File: src/rtl/mem_arb_pkg.sv
//------------------------------------------------------------------------------
// Module   : mem_arb_pkg
// Brief    : Shared types and constants for the unified-memory port arbiter.
// Revision : 1.0 - initial release
//------------------------------------------------------------------------------
`default_nettype none

package mem_arb_pkg;

    // Width of the read-latency down-counter (covers MEM_LAT up to 7)
    localparam int unsigned c_LAT_W = 3;

    typedef enum logic [0:0] {
        IDLE      = 1'b0,
        READ_WAIT = 1'b1
    } arb_state_t;

    typedef enum logic [1:0] {
        OWN_NONE = 2'd0,
        OWN_IF   = 2'd1,
        OWN_D    = 2'd2
    } owner_t;

endpackage

`default_nettype wire

File: src/rtl/mem_arb_stats.sv
//------------------------------------------------------------------------------
// Module   : mem_arb_stats
// Brief    : Saturating 16-bit activity counters for the memory port arbiter
//            (fetch grants, data grants, contested arbitration cycles).
//            Present only when MEM_ARB_STATS_EN is defined.
// Revision : 1.0 - initial release
//------------------------------------------------------------------------------
`default_nettype none

module mem_arb_stats (
    input  logic        clock,
    input  logic        reset,
    input  logic        inc_if,
    input  logic        inc_d,
    input  logic        inc_conflict,
    output logic [15:0] stat_if_cnt,
    output logic [15:0] stat_d_cnt,
    output logic [15:0] stat_conflict_cnt
);

    localparam logic [15:0] c_SAT = 16'hFFFF;

    logic [15:0] r_if_cnt;
    logic [15:0] r_d_cnt;
    logic [15:0] r_conflict_cnt;

    // Count events, holding each counter at all-ones once it saturates
    always_ff @(posedge clock or posedge reset) begin
        if (reset) begin
            r_if_cnt       <= '0;
            r_d_cnt        <= '0;
            r_conflict_cnt <= '0;
        end else begin
            if (inc_if && (r_if_cnt != c_SAT))
                r_if_cnt <= r_if_cnt + 16'd1;
            if (inc_d && (r_d_cnt != c_SAT))
                r_d_cnt <= r_d_cnt + 16'd1;
            if (inc_conflict && (r_conflict_cnt != c_SAT))
                r_conflict_cnt <= r_conflict_cnt + 16'd1;
        end
    end

    assign stat_if_cnt       = r_if_cnt;
    assign stat_d_cnt        = r_d_cnt;
    assign stat_conflict_cnt = r_conflict_cnt;

endmodule

`default_nettype wire

File: src/rtl/mem_port_arbiter.sv
//------------------------------------------------------------------------------
// Module   : mem_port_arbiter
// Brief    : Shares the single-ported unified memory between instruction fetch
//            and the LW/SW data path. Data has fixed priority; a starvation
//            counter lets fetch win after STARVE_MAX consecutive losses. One
//            access in flight; read data is steered by a latency counter.
//            Optional statistics counters: define MEM_ARB_STATS_EN.
// Revision : 1.0 - initial release
//------------------------------------------------------------------------------
`default_nettype none

module mem_port_arbiter
    import mem_arb_pkg::*;
#(
    parameter int unsigned ADDR_W     = 11,
    parameter int unsigned DATA_W     = 32,
    parameter int unsigned MEM_LAT    = 1,
    parameter int unsigned STARVE_MAX = 4
) (
    input  logic              clock,
    input  logic              reset,
    input  logic              if_req,
    input  logic [ADDR_W-1:0] if_addr,
    output logic              if_gnt,
    output logic              if_rvalid,
    output logic [DATA_W-1:0] if_rdata,
    input  logic              d_req,
    input  logic              d_we,
    input  logic [ADDR_W-1:0] d_addr,
    input  logic [DATA_W-1:0] d_wdata,
    output logic              d_gnt,
    output logic              d_rvalid,
    output logic [DATA_W-1:0] d_rdata,
    output logic              mem_en,
    output logic              mem_we,
    output logic [ADDR_W-1:0] mem_addr,
    output logic [DATA_W-1:0] mem_wdata,
    input  logic [DATA_W-1:0] mem_rdata
`ifdef MEM_ARB_STATS_EN
   ,output logic [15:0]       stat_if_cnt,
    output logic [15:0]       stat_d_cnt,
    output logic [15:0]       stat_conflict_cnt
`endif
);

    localparam int unsigned       c_STARVE_W   = (STARVE_MAX < 1) ? 1 : $clog2(STARVE_MAX + 1);
    localparam logic [c_LAT_W-1:0] c_LAT_INIT  = c_LAT_W'(MEM_LAT - 1);
    localparam logic [c_STARVE_W-1:0] c_STARVE_SAT = c_STARVE_W'(STARVE_MAX);

    arb_state_t              r_state;
    arb_state_t              w_state_nxt;
    logic [c_LAT_W-1:0]      r_lat_cnt;
    logic [c_LAT_W-1:0]      w_lat_cnt_nxt;
    owner_t                  r_owner;
    owner_t                  w_owner_nxt;
    logic [c_STARVE_W-1:0]   r_starve_cnt;

    logic w_read_done;
    logic w_arb_en;
    logic w_if_win;
    logic w_d_win;

    // Arbitration: the final READ_WAIT cycle also arbitrates so back-to-back
    // reads run without a bubble; reset masks every grant combinationally.
    always_comb begin
        w_read_done = (r_state == READ_WAIT) && (r_lat_cnt == '0);
        w_arb_en    = !reset && ((r_state == IDLE) || w_read_done);
        w_if_win    = w_arb_en && if_req && (!d_req || (r_starve_cnt == c_STARVE_SAT));
        w_d_win     = w_arb_en && d_req && !w_if_win;

        if_gnt    = w_if_win;
        d_gnt     = w_d_win;
        mem_en    = w_if_win || w_d_win;
        mem_we    = w_d_win && d_we;
        mem_addr  = w_if_win ? if_addr : (w_d_win ? d_addr : '0);
        mem_wdata = w_d_win ? d_wdata : '0;

        if_rvalid = w_read_done && (r_owner == OWN_IF);
        d_rvalid  = w_read_done && (r_owner == OWN_D);
        if_rdata  = mem_rdata;
        d_rdata   = mem_rdata;
    end

    // Next-state: a granted read loads the latency counter and records its owner
    always_comb begin
        w_state_nxt   = r_state;
        w_lat_cnt_nxt = r_lat_cnt;
        w_owner_nxt   = r_owner;
        if (w_if_win || (w_d_win && !d_we)) begin
            w_state_nxt   = READ_WAIT;
            w_lat_cnt_nxt = c_LAT_INIT;
            w_owner_nxt   = w_if_win ? OWN_IF : OWN_D;
        end else if (w_arb_en || w_read_done) begin
            w_state_nxt   = IDLE;
            w_lat_cnt_nxt = '0;
            w_owner_nxt   = OWN_NONE;
        end else if (r_state == READ_WAIT) begin
            w_lat_cnt_nxt = r_lat_cnt - c_LAT_W'(1);
        end
    end

    // FSM state, latency counter and owner registers
    always_ff @(posedge clock or posedge reset) begin
        if (reset) begin
            r_state   <= IDLE;
            r_lat_cnt <= '0;
            r_owner   <= OWN_NONE;
        end else begin
            r_state   <= w_state_nxt;
            r_lat_cnt <= w_lat_cnt_nxt;
            r_owner   <= w_owner_nxt;
        end
    end

    // Starvation guard: counts contested arbitrations fetch lost, cleared by any fetch grant
    always_ff @(posedge clock or posedge reset) begin
        if (reset) begin
            r_starve_cnt <= '0;
        end else if (w_if_win) begin
            r_starve_cnt <= '0;
        end else if (w_d_win && if_req && (r_starve_cnt != c_STARVE_SAT)) begin
            r_starve_cnt <= r_starve_cnt + c_STARVE_W'(1);
        end
    end

`ifdef MEM_ARB_STATS_EN
    mem_arb_stats u_stats (
        .clock             (clock),
        .reset             (reset),
        .inc_if            (w_if_win),
        .inc_d             (w_d_win),
        .inc_conflict      (w_arb_en && if_req && d_req),
        .stat_if_cnt       (stat_if_cnt),
        .stat_d_cnt        (stat_d_cnt),
        .stat_conflict_cnt (stat_conflict_cnt)
    );
`endif

endmodule

`default_nettype wire
File: config.mk
export PLATFORM = asap7
export DESIGN_NAME = mem_port_arbiter
export DESIGN_NICKNAME = d
export VERILOG_FILES = /design/src/rtl/mem_arb_pkg.sv /design/src/rtl/mem_arb_stats.sv /design/src/rtl/mem_port_arbiter.sv
export SDC_FILE = /design/constraint.sdc
export NUM_CORES = 1
export LEC_CHECK = 0
export BUFFER_PORTS_ARGS = -buffer_cell BUFx2_ASAP7_75t_R
export CORE_MARGIN = 1.2
export CORE_UTILIZATION = 36
export CORNER = TC
export CTS_CLUSTER_SIZE = 28
export DETAILED_ROUTE_END_ITERATION = 8
export GPL_ROUTABILITY_DRIVEN = 0
export GPL_TIMING_DRIVEN = 0
export PLACE_DENSITY_LB_ADDON = 0.15
export SYNTH_ARGS = -nofsm -noshare
export SYNTH_HDL_FRONTEND = slang
export SYNTH_SLANG_ARGS = --single-unit
File: constraint.sdc
# times in ps, capacitances in fF
create_clock -name clock -period 513 [get_ports clock]
set_clock_uncertainty 20 [all_clocks]
set_input_delay 51.3 -clock clock [delete_from_list [all_inputs] [get_ports clock]]
set_output_delay 51.3 -clock clock [all_outputs]
set_load 3 [all_outputs]
==> results of run 1 <==
[Yosys cell counts, types with 2 or more instances]
| library cell | count | share of area |
|---|---|---|
| INVx1 | 8 | 0.018 |
| OA21x2 | 3 | 0.016 |
| AND4x2 | 2 | 0.012 |
| AND2x2 | 14 | 0.064 |
| BUFx2 | 72 | 0.28 |
| AO32x1 | 12 | 0.073 |
| NAND2x1 | 4 | 0.018 |
| BUFx6f | 3 | 0.023 |
| OR3x1 | 3 | 0.014 |
| AO21x1 | 3 | 0.014 |
| OAI21x1 | 2 | 0.012 |
| DFFASRHQNx1 | 9 | 0.18 |
| BUFx3 | 3 | 0.014 |
| NOR2x1 | 6 | 0.028 |
| AND3x1 | 38 | 0.17 |
[registers in the layout, indices dropped and copies added (netlist names)]
name          count
r_lat_cnt         3
r_owner           2
r_starve_cnt      3
r_state           1
[power breakdown]
part	switching, W	leakage [nW]	internal, W
combinational	0.0000417	27.6	0.0000427
clock	0.00000695	0.273	0.00000787
sequential	0.00000508	1.40	0.0000199
[area by class of cell]
cell class,count,area (µm²)
Tap cell,52,1.52
Fill cell,326,16.7
Sequential cell,9,3.41
Tie cell,9,0.394
Inverter,9,0.408
Clock buffer,4,0.292
Buffer,78,5.95
Multi-Input combinational cell,95,9.24
Timing Repair Buffer,171,12.5
[what timing repair did]
item | in CTS | in global routing
hold buffers | 1 | 0
setup endpoints to repair | 0 | 0
endpoints found under the hold margin | 1 | 0
[cells by family after synthesis]
group / after synthesis / share of synthesized area
flip-flops: 9 / 0.179
other: 1 / 0.00230
AND/OR/NAND/NOR: 72 / 0.340
buffers and inverters: 87 / 0.334
AO/OA/AOI/OAI: 23 / 0.145
[metal layers]
metal / vias up / GRT usage
M4: 114 / 0.0635
M1: 944 / -
M3: 243 / 0.189
M7: - / 0
M5: 0 / 0.0489
M6: 0 / 0
M2: 1094 / 0.162
[worst max-delay path, stage by stage, from the launching register on]
cell and delay (ps):
DFFASRHQNx1 77, NAND2x1 35, OA31x2 46, BUFx2 37, AO32x1 32, AND2x2 20
BUFx2 22
[worst min-delay path by stage]
stage	end	slack, ps	cells after the start
final	r_owner[0]	17	3
after global routing	r_owner[0]	18	3
after CTS	r_owner[0]	17	3
after detailed placement	r_owner[0]	45	2
after global placement	r_owner[0]	45	2
after floorplan	r_lat_cnt[0]	23	1
[metrics by stage]
step | setup slack [ps] | total power, W | utilization | area, µm² | hold slack, ps
after floorplan | 213 | 0.0000814 | - | 19.4 | 22.6
after global placement | 180 | 0.000109 | 0.661 | 33.3 | 45.4
after detailed placement | 178 | 0.000110 | 0.661 | 33.3 | 45.1
after CTS | 133 | 0.000125 | 0.668 | 33.7 | 16.9
after global routing | 121 | 0.000129 | 0.668 | 33.7 | 17.9
final | 132 | 0.000124 | 0.668 | 33.7 | 17.0
==> results.md, run 1 <==
- Status: completed
- Dpl cells: 422
- DRT M2 WL: 212 µm
- WP data arrival: 309 ps
- Layout overhead on the synthesized area: 76.7%
- Initial drt markers: 57
- Hold Crit Class: in -> async
- FF-to-FF Start: r_lat_cnt[0]
- Number of port buffers: 170
- Wire length per cell: 1.87 µm
- Worst R2R Setup Slack: 251 ps
- Die ar.: 93.6 µm²
- Root buffer cell: BUFx2
- Crit end category: output pin
- Achievable Freq: 2630 MHz
- Synth Flop Type: DFFASRHQNx1
- CP max FO: 10
- Final Hold Fails: 0
- Cell count after synthesis: 192
- Die Y: 9.68 µm
- Most common cell after layout, fill and taps aside: BUFx2
- Vias in the first global route: 2201
- Final setup viols: 0
- Worst r2r dst: r_starve_cnt[2]
- Remaining routing DRC violations: 0
- Worst Max-Slew Pin Slew: 58.1 ps
- Unrepaired setup endpoints after global routing: no
- Post-CTS setup buffers: 0
- CTS sink count: 9
- Critical path class: reg -> out
- Power Density: 3690 nW/µm²
- Vias per cell: 5.61
- Crit path to: mem_addr[7]
- Leakage: 29.3 nW
- Max-Cap Viols: 0
- Initial Util: 0.378
- Gr usage total: 0.0945
- Req. time, crit path: 442 ps
- CTS tree: built
- Highest routed metal layer: M5
- Die Wd: 9.68 µm
- H-tree levels: 1
- Syn Area/Cell: 0.0993 µm²
- Final net count: 467
- Num CTS Buffers: 3
- Gr ovfl total: 0
- Rel. slew slack: 0.818
- HPWL Detailed: 742 µm
- Cell Rows: 26
- Period Utilization, post-route: 0.742
- IO Count: 204
- Ys async rst share: 1.00
- Worst-case clock buffer depth: 2
- Core area: 50.4 µm²
- Setup TNS: 0 ps
- Crit start category: flip-flop
- Pin count of the biggest net entering global routing: 14
- Synth Warn #: 1
- Fin. max-slew vios: 0
- Most frequent cells in the layout: BUFx2 (247), AND3x1 (38), AND2x2 (14)
- ANT cells: 0
- FF-to-FF path depth: 5
- Flops & latches, synth: 9
- Worst-Skew Late Latency: 38 ps
- Post-route ant nets: 0
- Netlist Area Pre-Place: 19.1 µm²
- Maximum vdd drop: 1.14 mV
- Via count: 2395
- Share of layout cells above drive strength 1: 0.741
- Register area share after synthesis: 0.179
- M4 Wirelength: 160 µm
- Post-CTS Resized: 0
- Total Wirelength: 799 µm
- M3 WL post-DR: 325 µm
- Clock-pin slew on the worst setup and hold paths: 17 ps
- Final Instance Count excl. Fillers: 427
- First-pass GRT wire length: 1110 µm
- Final min period: 381 ps
- Post-synth cell types: 25
- Initial DRT Pass Iterations: 4
- Setup crit start: r_starve_cnt[0]
No activity file was read; power rests on OpenSTA's default activity.
==> run 2, diff against run 1 <==
CORE_UTILIZATION = 30   (was 36)
clock period = 310 ps   (was 513 ps; I/O delays follow)
==> run 2 against run 1 <==
  * The flow now finishes with violations (negative setup slack)
  * Register-to-register slack worse by 220 ps
  * Flip-flop and latch count stayed put
  * Non-clock buffer count is 15 higher
  * Die area is 15% higher
  * Setup slack worse by 140 ps
  * Critical path depth stayed put
  * First-iteration DRC count is 49% higher
  * Sequential power is 56% higher
  * Routed wire length is 0.75% higher
  * Highest routed layer unchanged
==> results.md, run 2 (synthesis results as in run 1) <==
- Layout overhead on the synthesized area: 91.5% (was 76.7%)
- ANT cells: 0 (unchanged)
- Worst-Skew Late Latency: 39 ps (was 38 ps)
- Remaining routing DRC violations: 0 (unchanged)
- Unrepaired setup endpoints after global routing: yes (was no)
- Min Hold Slack: 3.80 ps (was 17.0 ps)
- Crit start category: flip-flop (unchanged)
- Final net count: 482 (was 467)
- Most frequent cells in the layout: BUFx2 (224), AND3x1 (38), BUFx3 (23) (was BUFx2 (247), AND3x1 (38), AND2x2 (14))
- Pre-CTS setup slack: -10.3 ps (was 178 ps)
- Setup crit start: r_starve_cnt[0] (unchanged)
- Worst Max-Slew Pin Slew: 58.2 ps (was 58.1 ps)
- Final Instance Count excl. Fillers: 446 (was 427)
- Setup TNS: -44.1 ps (was 0 ps)
- Number of port buffers: 170 (unchanged)
- PnR Total Power: 0.000227 W (was 0.000124 W)
- Root buffer cell: BUFx2 (unchanged)
- Maximum vdd drop: 1.65 mV (was 1.14 mV)
- Max stage delay on crit path: 66 ps (was 77 ps)
- Gr usage total: 0.0869 (was 0.0945)
- HP Start: d_we
- Vias in the first global route: 2322 (was 2201)
- Period Utilization, post-route: 1.02
- Num CTS Buffers: 3 (unchanged)
- Core area: 59.6 µm² (was 50.4 µm²)
- Rel. slew slack: 0.818 (about the same)
- CP max-delay cell: DFFASRHQNx1 (unchanged)
- Worst-case clock buffer depth: 2 (unchanged)
- Initial DRT Pass Iterations: 2 (was 4)
- CTS sink count: 9 (unchanged)
- Achievable Freq: 3170 MHz
- Die Wd: 10.4 µm (was 9.68 µm)
- Final setup viols: 14 (was 0)
- Req. time, crit path: 259 ps (was 442 ps)
- Final min period: 315 ps
- Most common cell after layout, fill and taps aside: BUFx2 (unchanged)
- FF-to-FF Start: r_lat_cnt[2] (was r_lat_cnt[0])
- HPWL Detailed: 706 µm (was 742 µm)
- Wire length per cell: 1.80 µm (was 1.87 µm)
- Regs by FF count: r_lat_cnt (3), r_starve_cnt (3), r_owner (2) (unchanged)
- Critical path class: reg -> out (unchanged)
- Status: finished, violations left (was completed)
- Crit end category: output pin (unchanged)
- Dpl cells: 426 (was 422)
- Total Wirelength: 805 µm (was 799 µm)
- Leakage: 34.7 nW (was 29.3 nW)
- Max-Cap Viols: 0 (unchanged)
- WP data arrival: 264 ps (was 309 ps)
- Failing checks: negative setup slack
- CP cell instances: NAND2x1 -> OA31x2 -> BUFx6f -> AO32x1 -> AND2x2 -> BUFx6f (was NAND2x1 -> OA31x2 -> BUFx2 -> AO32x1 -> AND2x2 -> BUFx2)
- Die ar.: 108 µm² (was 93.6 µm²)
- Via count: 2435 (was 2395)
- Gr ovfl total: 0 (unchanged)
- Power Density: 6210 nW/µm² (was 3690 nW/µm²)
- Clock-pin slew on the worst setup and hold paths: 18 ps (was 17 ps)
- IO Count: 204 (unchanged)
- CTS tree: built (unchanged)
- CP max FO: 7 (was 10)
- Initial drt markers: 85 (was 57)
- Top delay family on crit path: compound AO/OA/AOI/OAI gates (unchanged)
- Hold Crit Class: in -> reg (was in -> async)
- Setup WS post-layout: -5.25 ps (was 132 ps)
- Share of layout cells above drive strength 1: 0.751 (was 0.741)
- H-tree levels: 1 (unchanged)
- Vias per cell: 5.46 (was 5.61)
- Final Hold Fails: 0 (unchanged)
- Top cell by count, worst path: BUFx6f (was BUFx2)
- Pin count of the biggest net entering global routing: 14 (unchanged)
- Fin. max-slew vios: 0 (unchanged)
- Die Y: 10.4 µm (was 9.68 µm)
- Crit path buffers/inverters: 2 (unchanged)
- Post-route ant nets: 0 (unchanged)
- First-pass GRT wire length: 1200 µm (was 1110 µm)
- Initial Util: 0.320 (was 0.378)
- Cell Rows: 28 (was 26)
run 2: cell types whose count changed in the layout (fill, tap and decap cells not counted), sizes merged:
cell,delta
BUF,+15
run 2: stage by stage:
| step | util | area, µm² |
|---|---|---|
| 2_1_floorplan | - | 19.4 |
| 3_3_place_gp | 0.561 | 33.4 |
| 3_5_place_dp | 0.561 | 33.4 |
| 4_1_cts | 0.605 | 36.1 |
| 5_1_grt | 0.612 | 36.5 |
| 6_report | 0.612 | 36.5 |
run 2: worst reg2reg max path: cells and delay by family, from the launching register on:
kind	cells	stage delay, ps
AO/OA/AOI/OAI	1	28
buffers and inverters	3	59
flip-flops	1	70
AND/OR/NAND/NOR	3	87
run 2: final cells by class:
| class | instances | area (µm²) |
|---|---|---|
| Buffer | 77 | 6.18 |
| Clock buffer | 4 | 0.292 |
| Fill cell | 390 | 23.1 |
| Inverter | 9 | 0.408 |
| Multi-Input combinational cell | 95 | 9.24 |
| Sequential cell | 9 | 3.41 |
| Tap cell | 56 | 1.63 |
| Tie cell | 9 | 0.394 |
| Timing Repair Buffer | 187 | 14.9 |
run 2: what timing repair did:
item / CTS / global route
setup buffers: 10 / 5
pin swaps: 17 / 3
setup endpoints to repair: 46 / 47
resized for setup: 40 / 5
hold buffers: 2 / 0
hold endpoints to repair: 9 / 0
run 2: where the power goes:
group	total, W	switching, W	internal (W)
Sequential	0.0000389	0.00000611	0.0000328
Clock	0.0000252	0.0000121	0.0000130
Combinational	0.000162	0.0000754	0.0000870
Total	0.000227	0.0000937	0.000133
run 2: final timing paths:
kind                                    to  slack, ps  cells past startpoint
max in group asynchronous     r_lat_cnt[2]        235                      4
hold reg to reg                 r_owner[1]         53                      2
setup / recovery               mem_addr[8]         -5                      6
hold / removal                  r_owner[1]          4                      3
setup reg to reg           r_starve_cnt[2]         30                      7
min in group asynchronous     r_lat_cnt[1]         14                      4
run 2: per-layer routing:
metal	track usage	up-vias	routed length, µm
M7	0	-	0
M6	0	0	0
M5	0.0567	0	90
M4	0.0614	95	135
M3	0.150	239	318
M2	0.163	1127	261
M1	-	974	-
==> run 3, diff against run 2 <==
--- a/constraint.sdc
+++ b/constraint.sdc
@@ -4,3 +4,3 @@
 set_input_delay 31 -clock clock [delete_from_list [all_inputs] [get_ports clock]]
 set_output_delay 31 -clock clock [all_outputs]
-set_load 3 [all_outputs]
+set_load 5 [all_outputs]
==> run 3 against run 2 <==
  * The run still ends with negative setup slack unresolved
  * Flip-flop and latch count unchanged
  * Hold slack worse by 0.35 ps
  * Global-route usage about the same
  * Setup slack worse by 0.83 ps
  * Cell count up 0.22%
  * Final area up 1.5%
  * Fmax down 0.26%
  * Sequential share of layout area down 0.14 points
  * Count of clock-buffer cells in the layout unchanged
==> results.md, run 3 (synthesis results as in run 1) <==
- Achievable Freq: 3160 MHz (was 3170 MHz)
- Power Density: 6690 nW/µm² (was 6210 nW/µm²)
- Worst hold stages: 3 (unchanged)
- Initial Util: 0.320 (unchanged)
- Worst-Skew Late Latency: 39 ps (about the same)
- FF-to-FF path depth: 8 (was 7)
- Initial drt markers: 94 (was 85)
- Gr ovfl total: 0 (unchanged)
- Setup WS post-layout: -6.08 ps (was -5.25 ps)
- CP max-delay cell: DFFASRHQNx1 (unchanged)
- Final setup viols: 44 (was 14)
- Cell Rows: 28 (unchanged)
- Worst-case clock buffer depth: 2 (unchanged)
- Clock-pin slew on the worst setup and hold paths: 18 ps (about the same)
- M3 WL post-DR: 310 µm (was 318 µm)
- CP cell instances: NAND2x1 -> OA31x2 -> BUFx6f -> AO32x1 -> AND2x2 -> BUFx6f (unchanged)
- IO Count: 204 (unchanged)
- Regs by FF count: r_lat_cnt (3), r_starve_cnt (3), r_owner (2) (unchanged)
- HPWL Detailed: 706 µm (unchanged)
- Worst R2R Setup Slack: 11 ps (was 30 ps)
- H-tree levels: 1 (unchanged)
- Num CTS Buffers: 3 (unchanged)
- Die Y: 10.4 µm (unchanged)
- Layout overhead on the synthesized area: 94.4% (was 91.5%)
- Pin count of the biggest net entering global routing: 14 (unchanged)
- Max-Cap Viols: 0 (unchanged)
- Vias in the first global route: 2320 (was 2322)
- Rel. slew slack: 0.818 (about the same)
- PnR Total Power: 0.000248 W (was 0.000227 W)
- Remaining routing DRC violations: 0 (unchanged)
- Fin util: 0.622 (was 0.612)
- Leakage: 36.0 nW (was 34.7 nW)
- M4 Wirelength: 136 µm (was 135 µm)
- Initial DRT Pass Iterations: 3 (was 2)
- Req. time, crit path: 259 ps (about the same)
- Crit start category: flip-flop (unchanged)
- Highest routed metal layer: M5 (unchanged)
- Most common cell after layout, fill and taps aside: BUFx2 (unchanged)
- ANT cells: 0 (unchanged)
- Worst Max-Slew Pin Slew: 58.2 ps (about the same)
- Via count: 2434 (was 2435)
- Max stage delay on crit path: 65 ps (was 66 ps)
- Vias per cell: 5.45 (was 5.46)
- Hold Crit Class: in -> reg (unchanged)
- Fin. max-slew vios: 0 (unchanged)
- Period Utilization, post-route: 1.02 (about the same)
- CTS sink count: 9 (unchanged)
- Final Hold Fails: 0 (unchanged)
- First-pass GRT wire length: 1200 µm (about the same)
- Status: finished, violations left (unchanged)
- Total Wirelength: 807 µm (was 805 µm)
- Die Wd: 10.4 µm (unchanged)
- Root buffer cell: BUFx2 (unchanged)
- Gr usage total: 0.0868 (was 0.0869)
- Critical path class: reg -> out (unchanged)
- Die ar.: 108 µm² (unchanged)
- Most frequent cells in the layout: BUFx2 (212), AND3x1 (38), BUFx3 (35) (was BUFx2 (224), AND3x1 (38), BUFx3 (23))
- Maximum vdd drop: 1.48 mV (was 1.65 mV)
- Final min period: 316 ps (was 315 ps)
- Failing checks: negative setup slack (unchanged)
- Unrepaired setup endpoints after global routing: yes (unchanged)
- Core area: 59.6 µm² (unchanged)
- Final net count: 483 (was 482)
- Top cell by count, worst path: BUFx6f (unchanged)
- DRT M2 WL: 267 µm (was 261 µm)
- Post-route ant nets: 0 (unchanged)
- Share of layout cells above drive strength 1: 0.752 (was 0.751)
- Crit end category: output pin (unchanged)
- CP max FO: 6 (was 7)
- WP data arrival: 265 ps (was 264 ps)
- Wire length per cell: 1.81 µm (was 1.80 µm)
- CTS tree: built (unchanged)
- Number of port buffers: 170 (unchanged)
run 3: cell count changes in the layout (fill, tap and decap cells not counted):
cell	previous run	this run
BUFx12f	0	2
BUFx3	23	35
BUFx6f	21	18
BUFx2	224	212
AND2x2	14	13
AND2x4	1	2
BUFx4f	0	2
run 3: cell type report:
cell class	count	area, µm²
inverter	9	0.408
multi-input combinational	95	9.30
clock buffer	4	0.292
tie	9	0.394
sequential	9	3.41
fill	385	22.6
buffer	76	6.27
tap	56	1.63
timing repair buffer	189	15.3
run 3: path summary, 6_finish.rpt:
check | to | start
min | r_owner[1] | d_we
max reg2reg | r_starve_cnt[2] | r_lat_cnt[2]
max in group asynchronous | r_starve_cnt[1] | reset
min reg2reg | r_owner[1] | r_owner[1]
min in group asynchronous | r_lat_cnt[1] | reset
max | mem_addr[6] | r_starve_cnt[0]
run 3: where the power goes:
| group | total [W] | internal [W] | switching, W |
|---|---|---|---|
| registers | 0.0000389 | 0.0000328 | 0.00000609 |
| clock network | 0.0000250 | 0.0000130 | 0.0000120 |
| logic | 0.000184 | 0.0000887 | 0.0000953 |
run 3: what timing repair did:
| action | CTS | global route |
|---|---|---|
| endpoints found under the setup margin | 46 | 47 |
| setup buffers | 8 | 8 |
| pin swaps | 14 | 9 |
| gates cloned | 1 | 0 |
| hold buffers | 2 | 0 |
| resized for setup | 69 | 4 |
| endpoints found under the hold margin | 9 | 0 |
run 3: critical path, delay by kind of cell, from the launching register on:
| kind | cells | cell delay [ps] |
|---|---|---|
| flops | 1 | 65 |
| buf+inv | 2 | 41 |
| simple gates | 2 | 51 |
| compound gates | 2 | 67 |
run 3: metal layers:
layer,track usage,up-vias
M5,0.0567,0
M7,0,-
M4,0.0606,99
M6,0,0
M2,0.164,1129
M3,0.149,230
M1,-,976
run 3: stage by stage:
step           hold WS [ps]  worst slack (ps)  instances  cell area (µm²)  setup TNS (ps)
2_1_floorplan          2.26              26.0        200             19.4               0
3_3_place_gp           25.5             -11.7        426             33.4           -56.3
3_5_place_dp           25.7             -14.7        426             33.4           -71.3
4_1_cts                2.71             -5.78        440             36.1            -184
5_1_grt                1.30             -16.3        447             37.0            -573
6_report               3.45             -6.08        447             37.0            -138
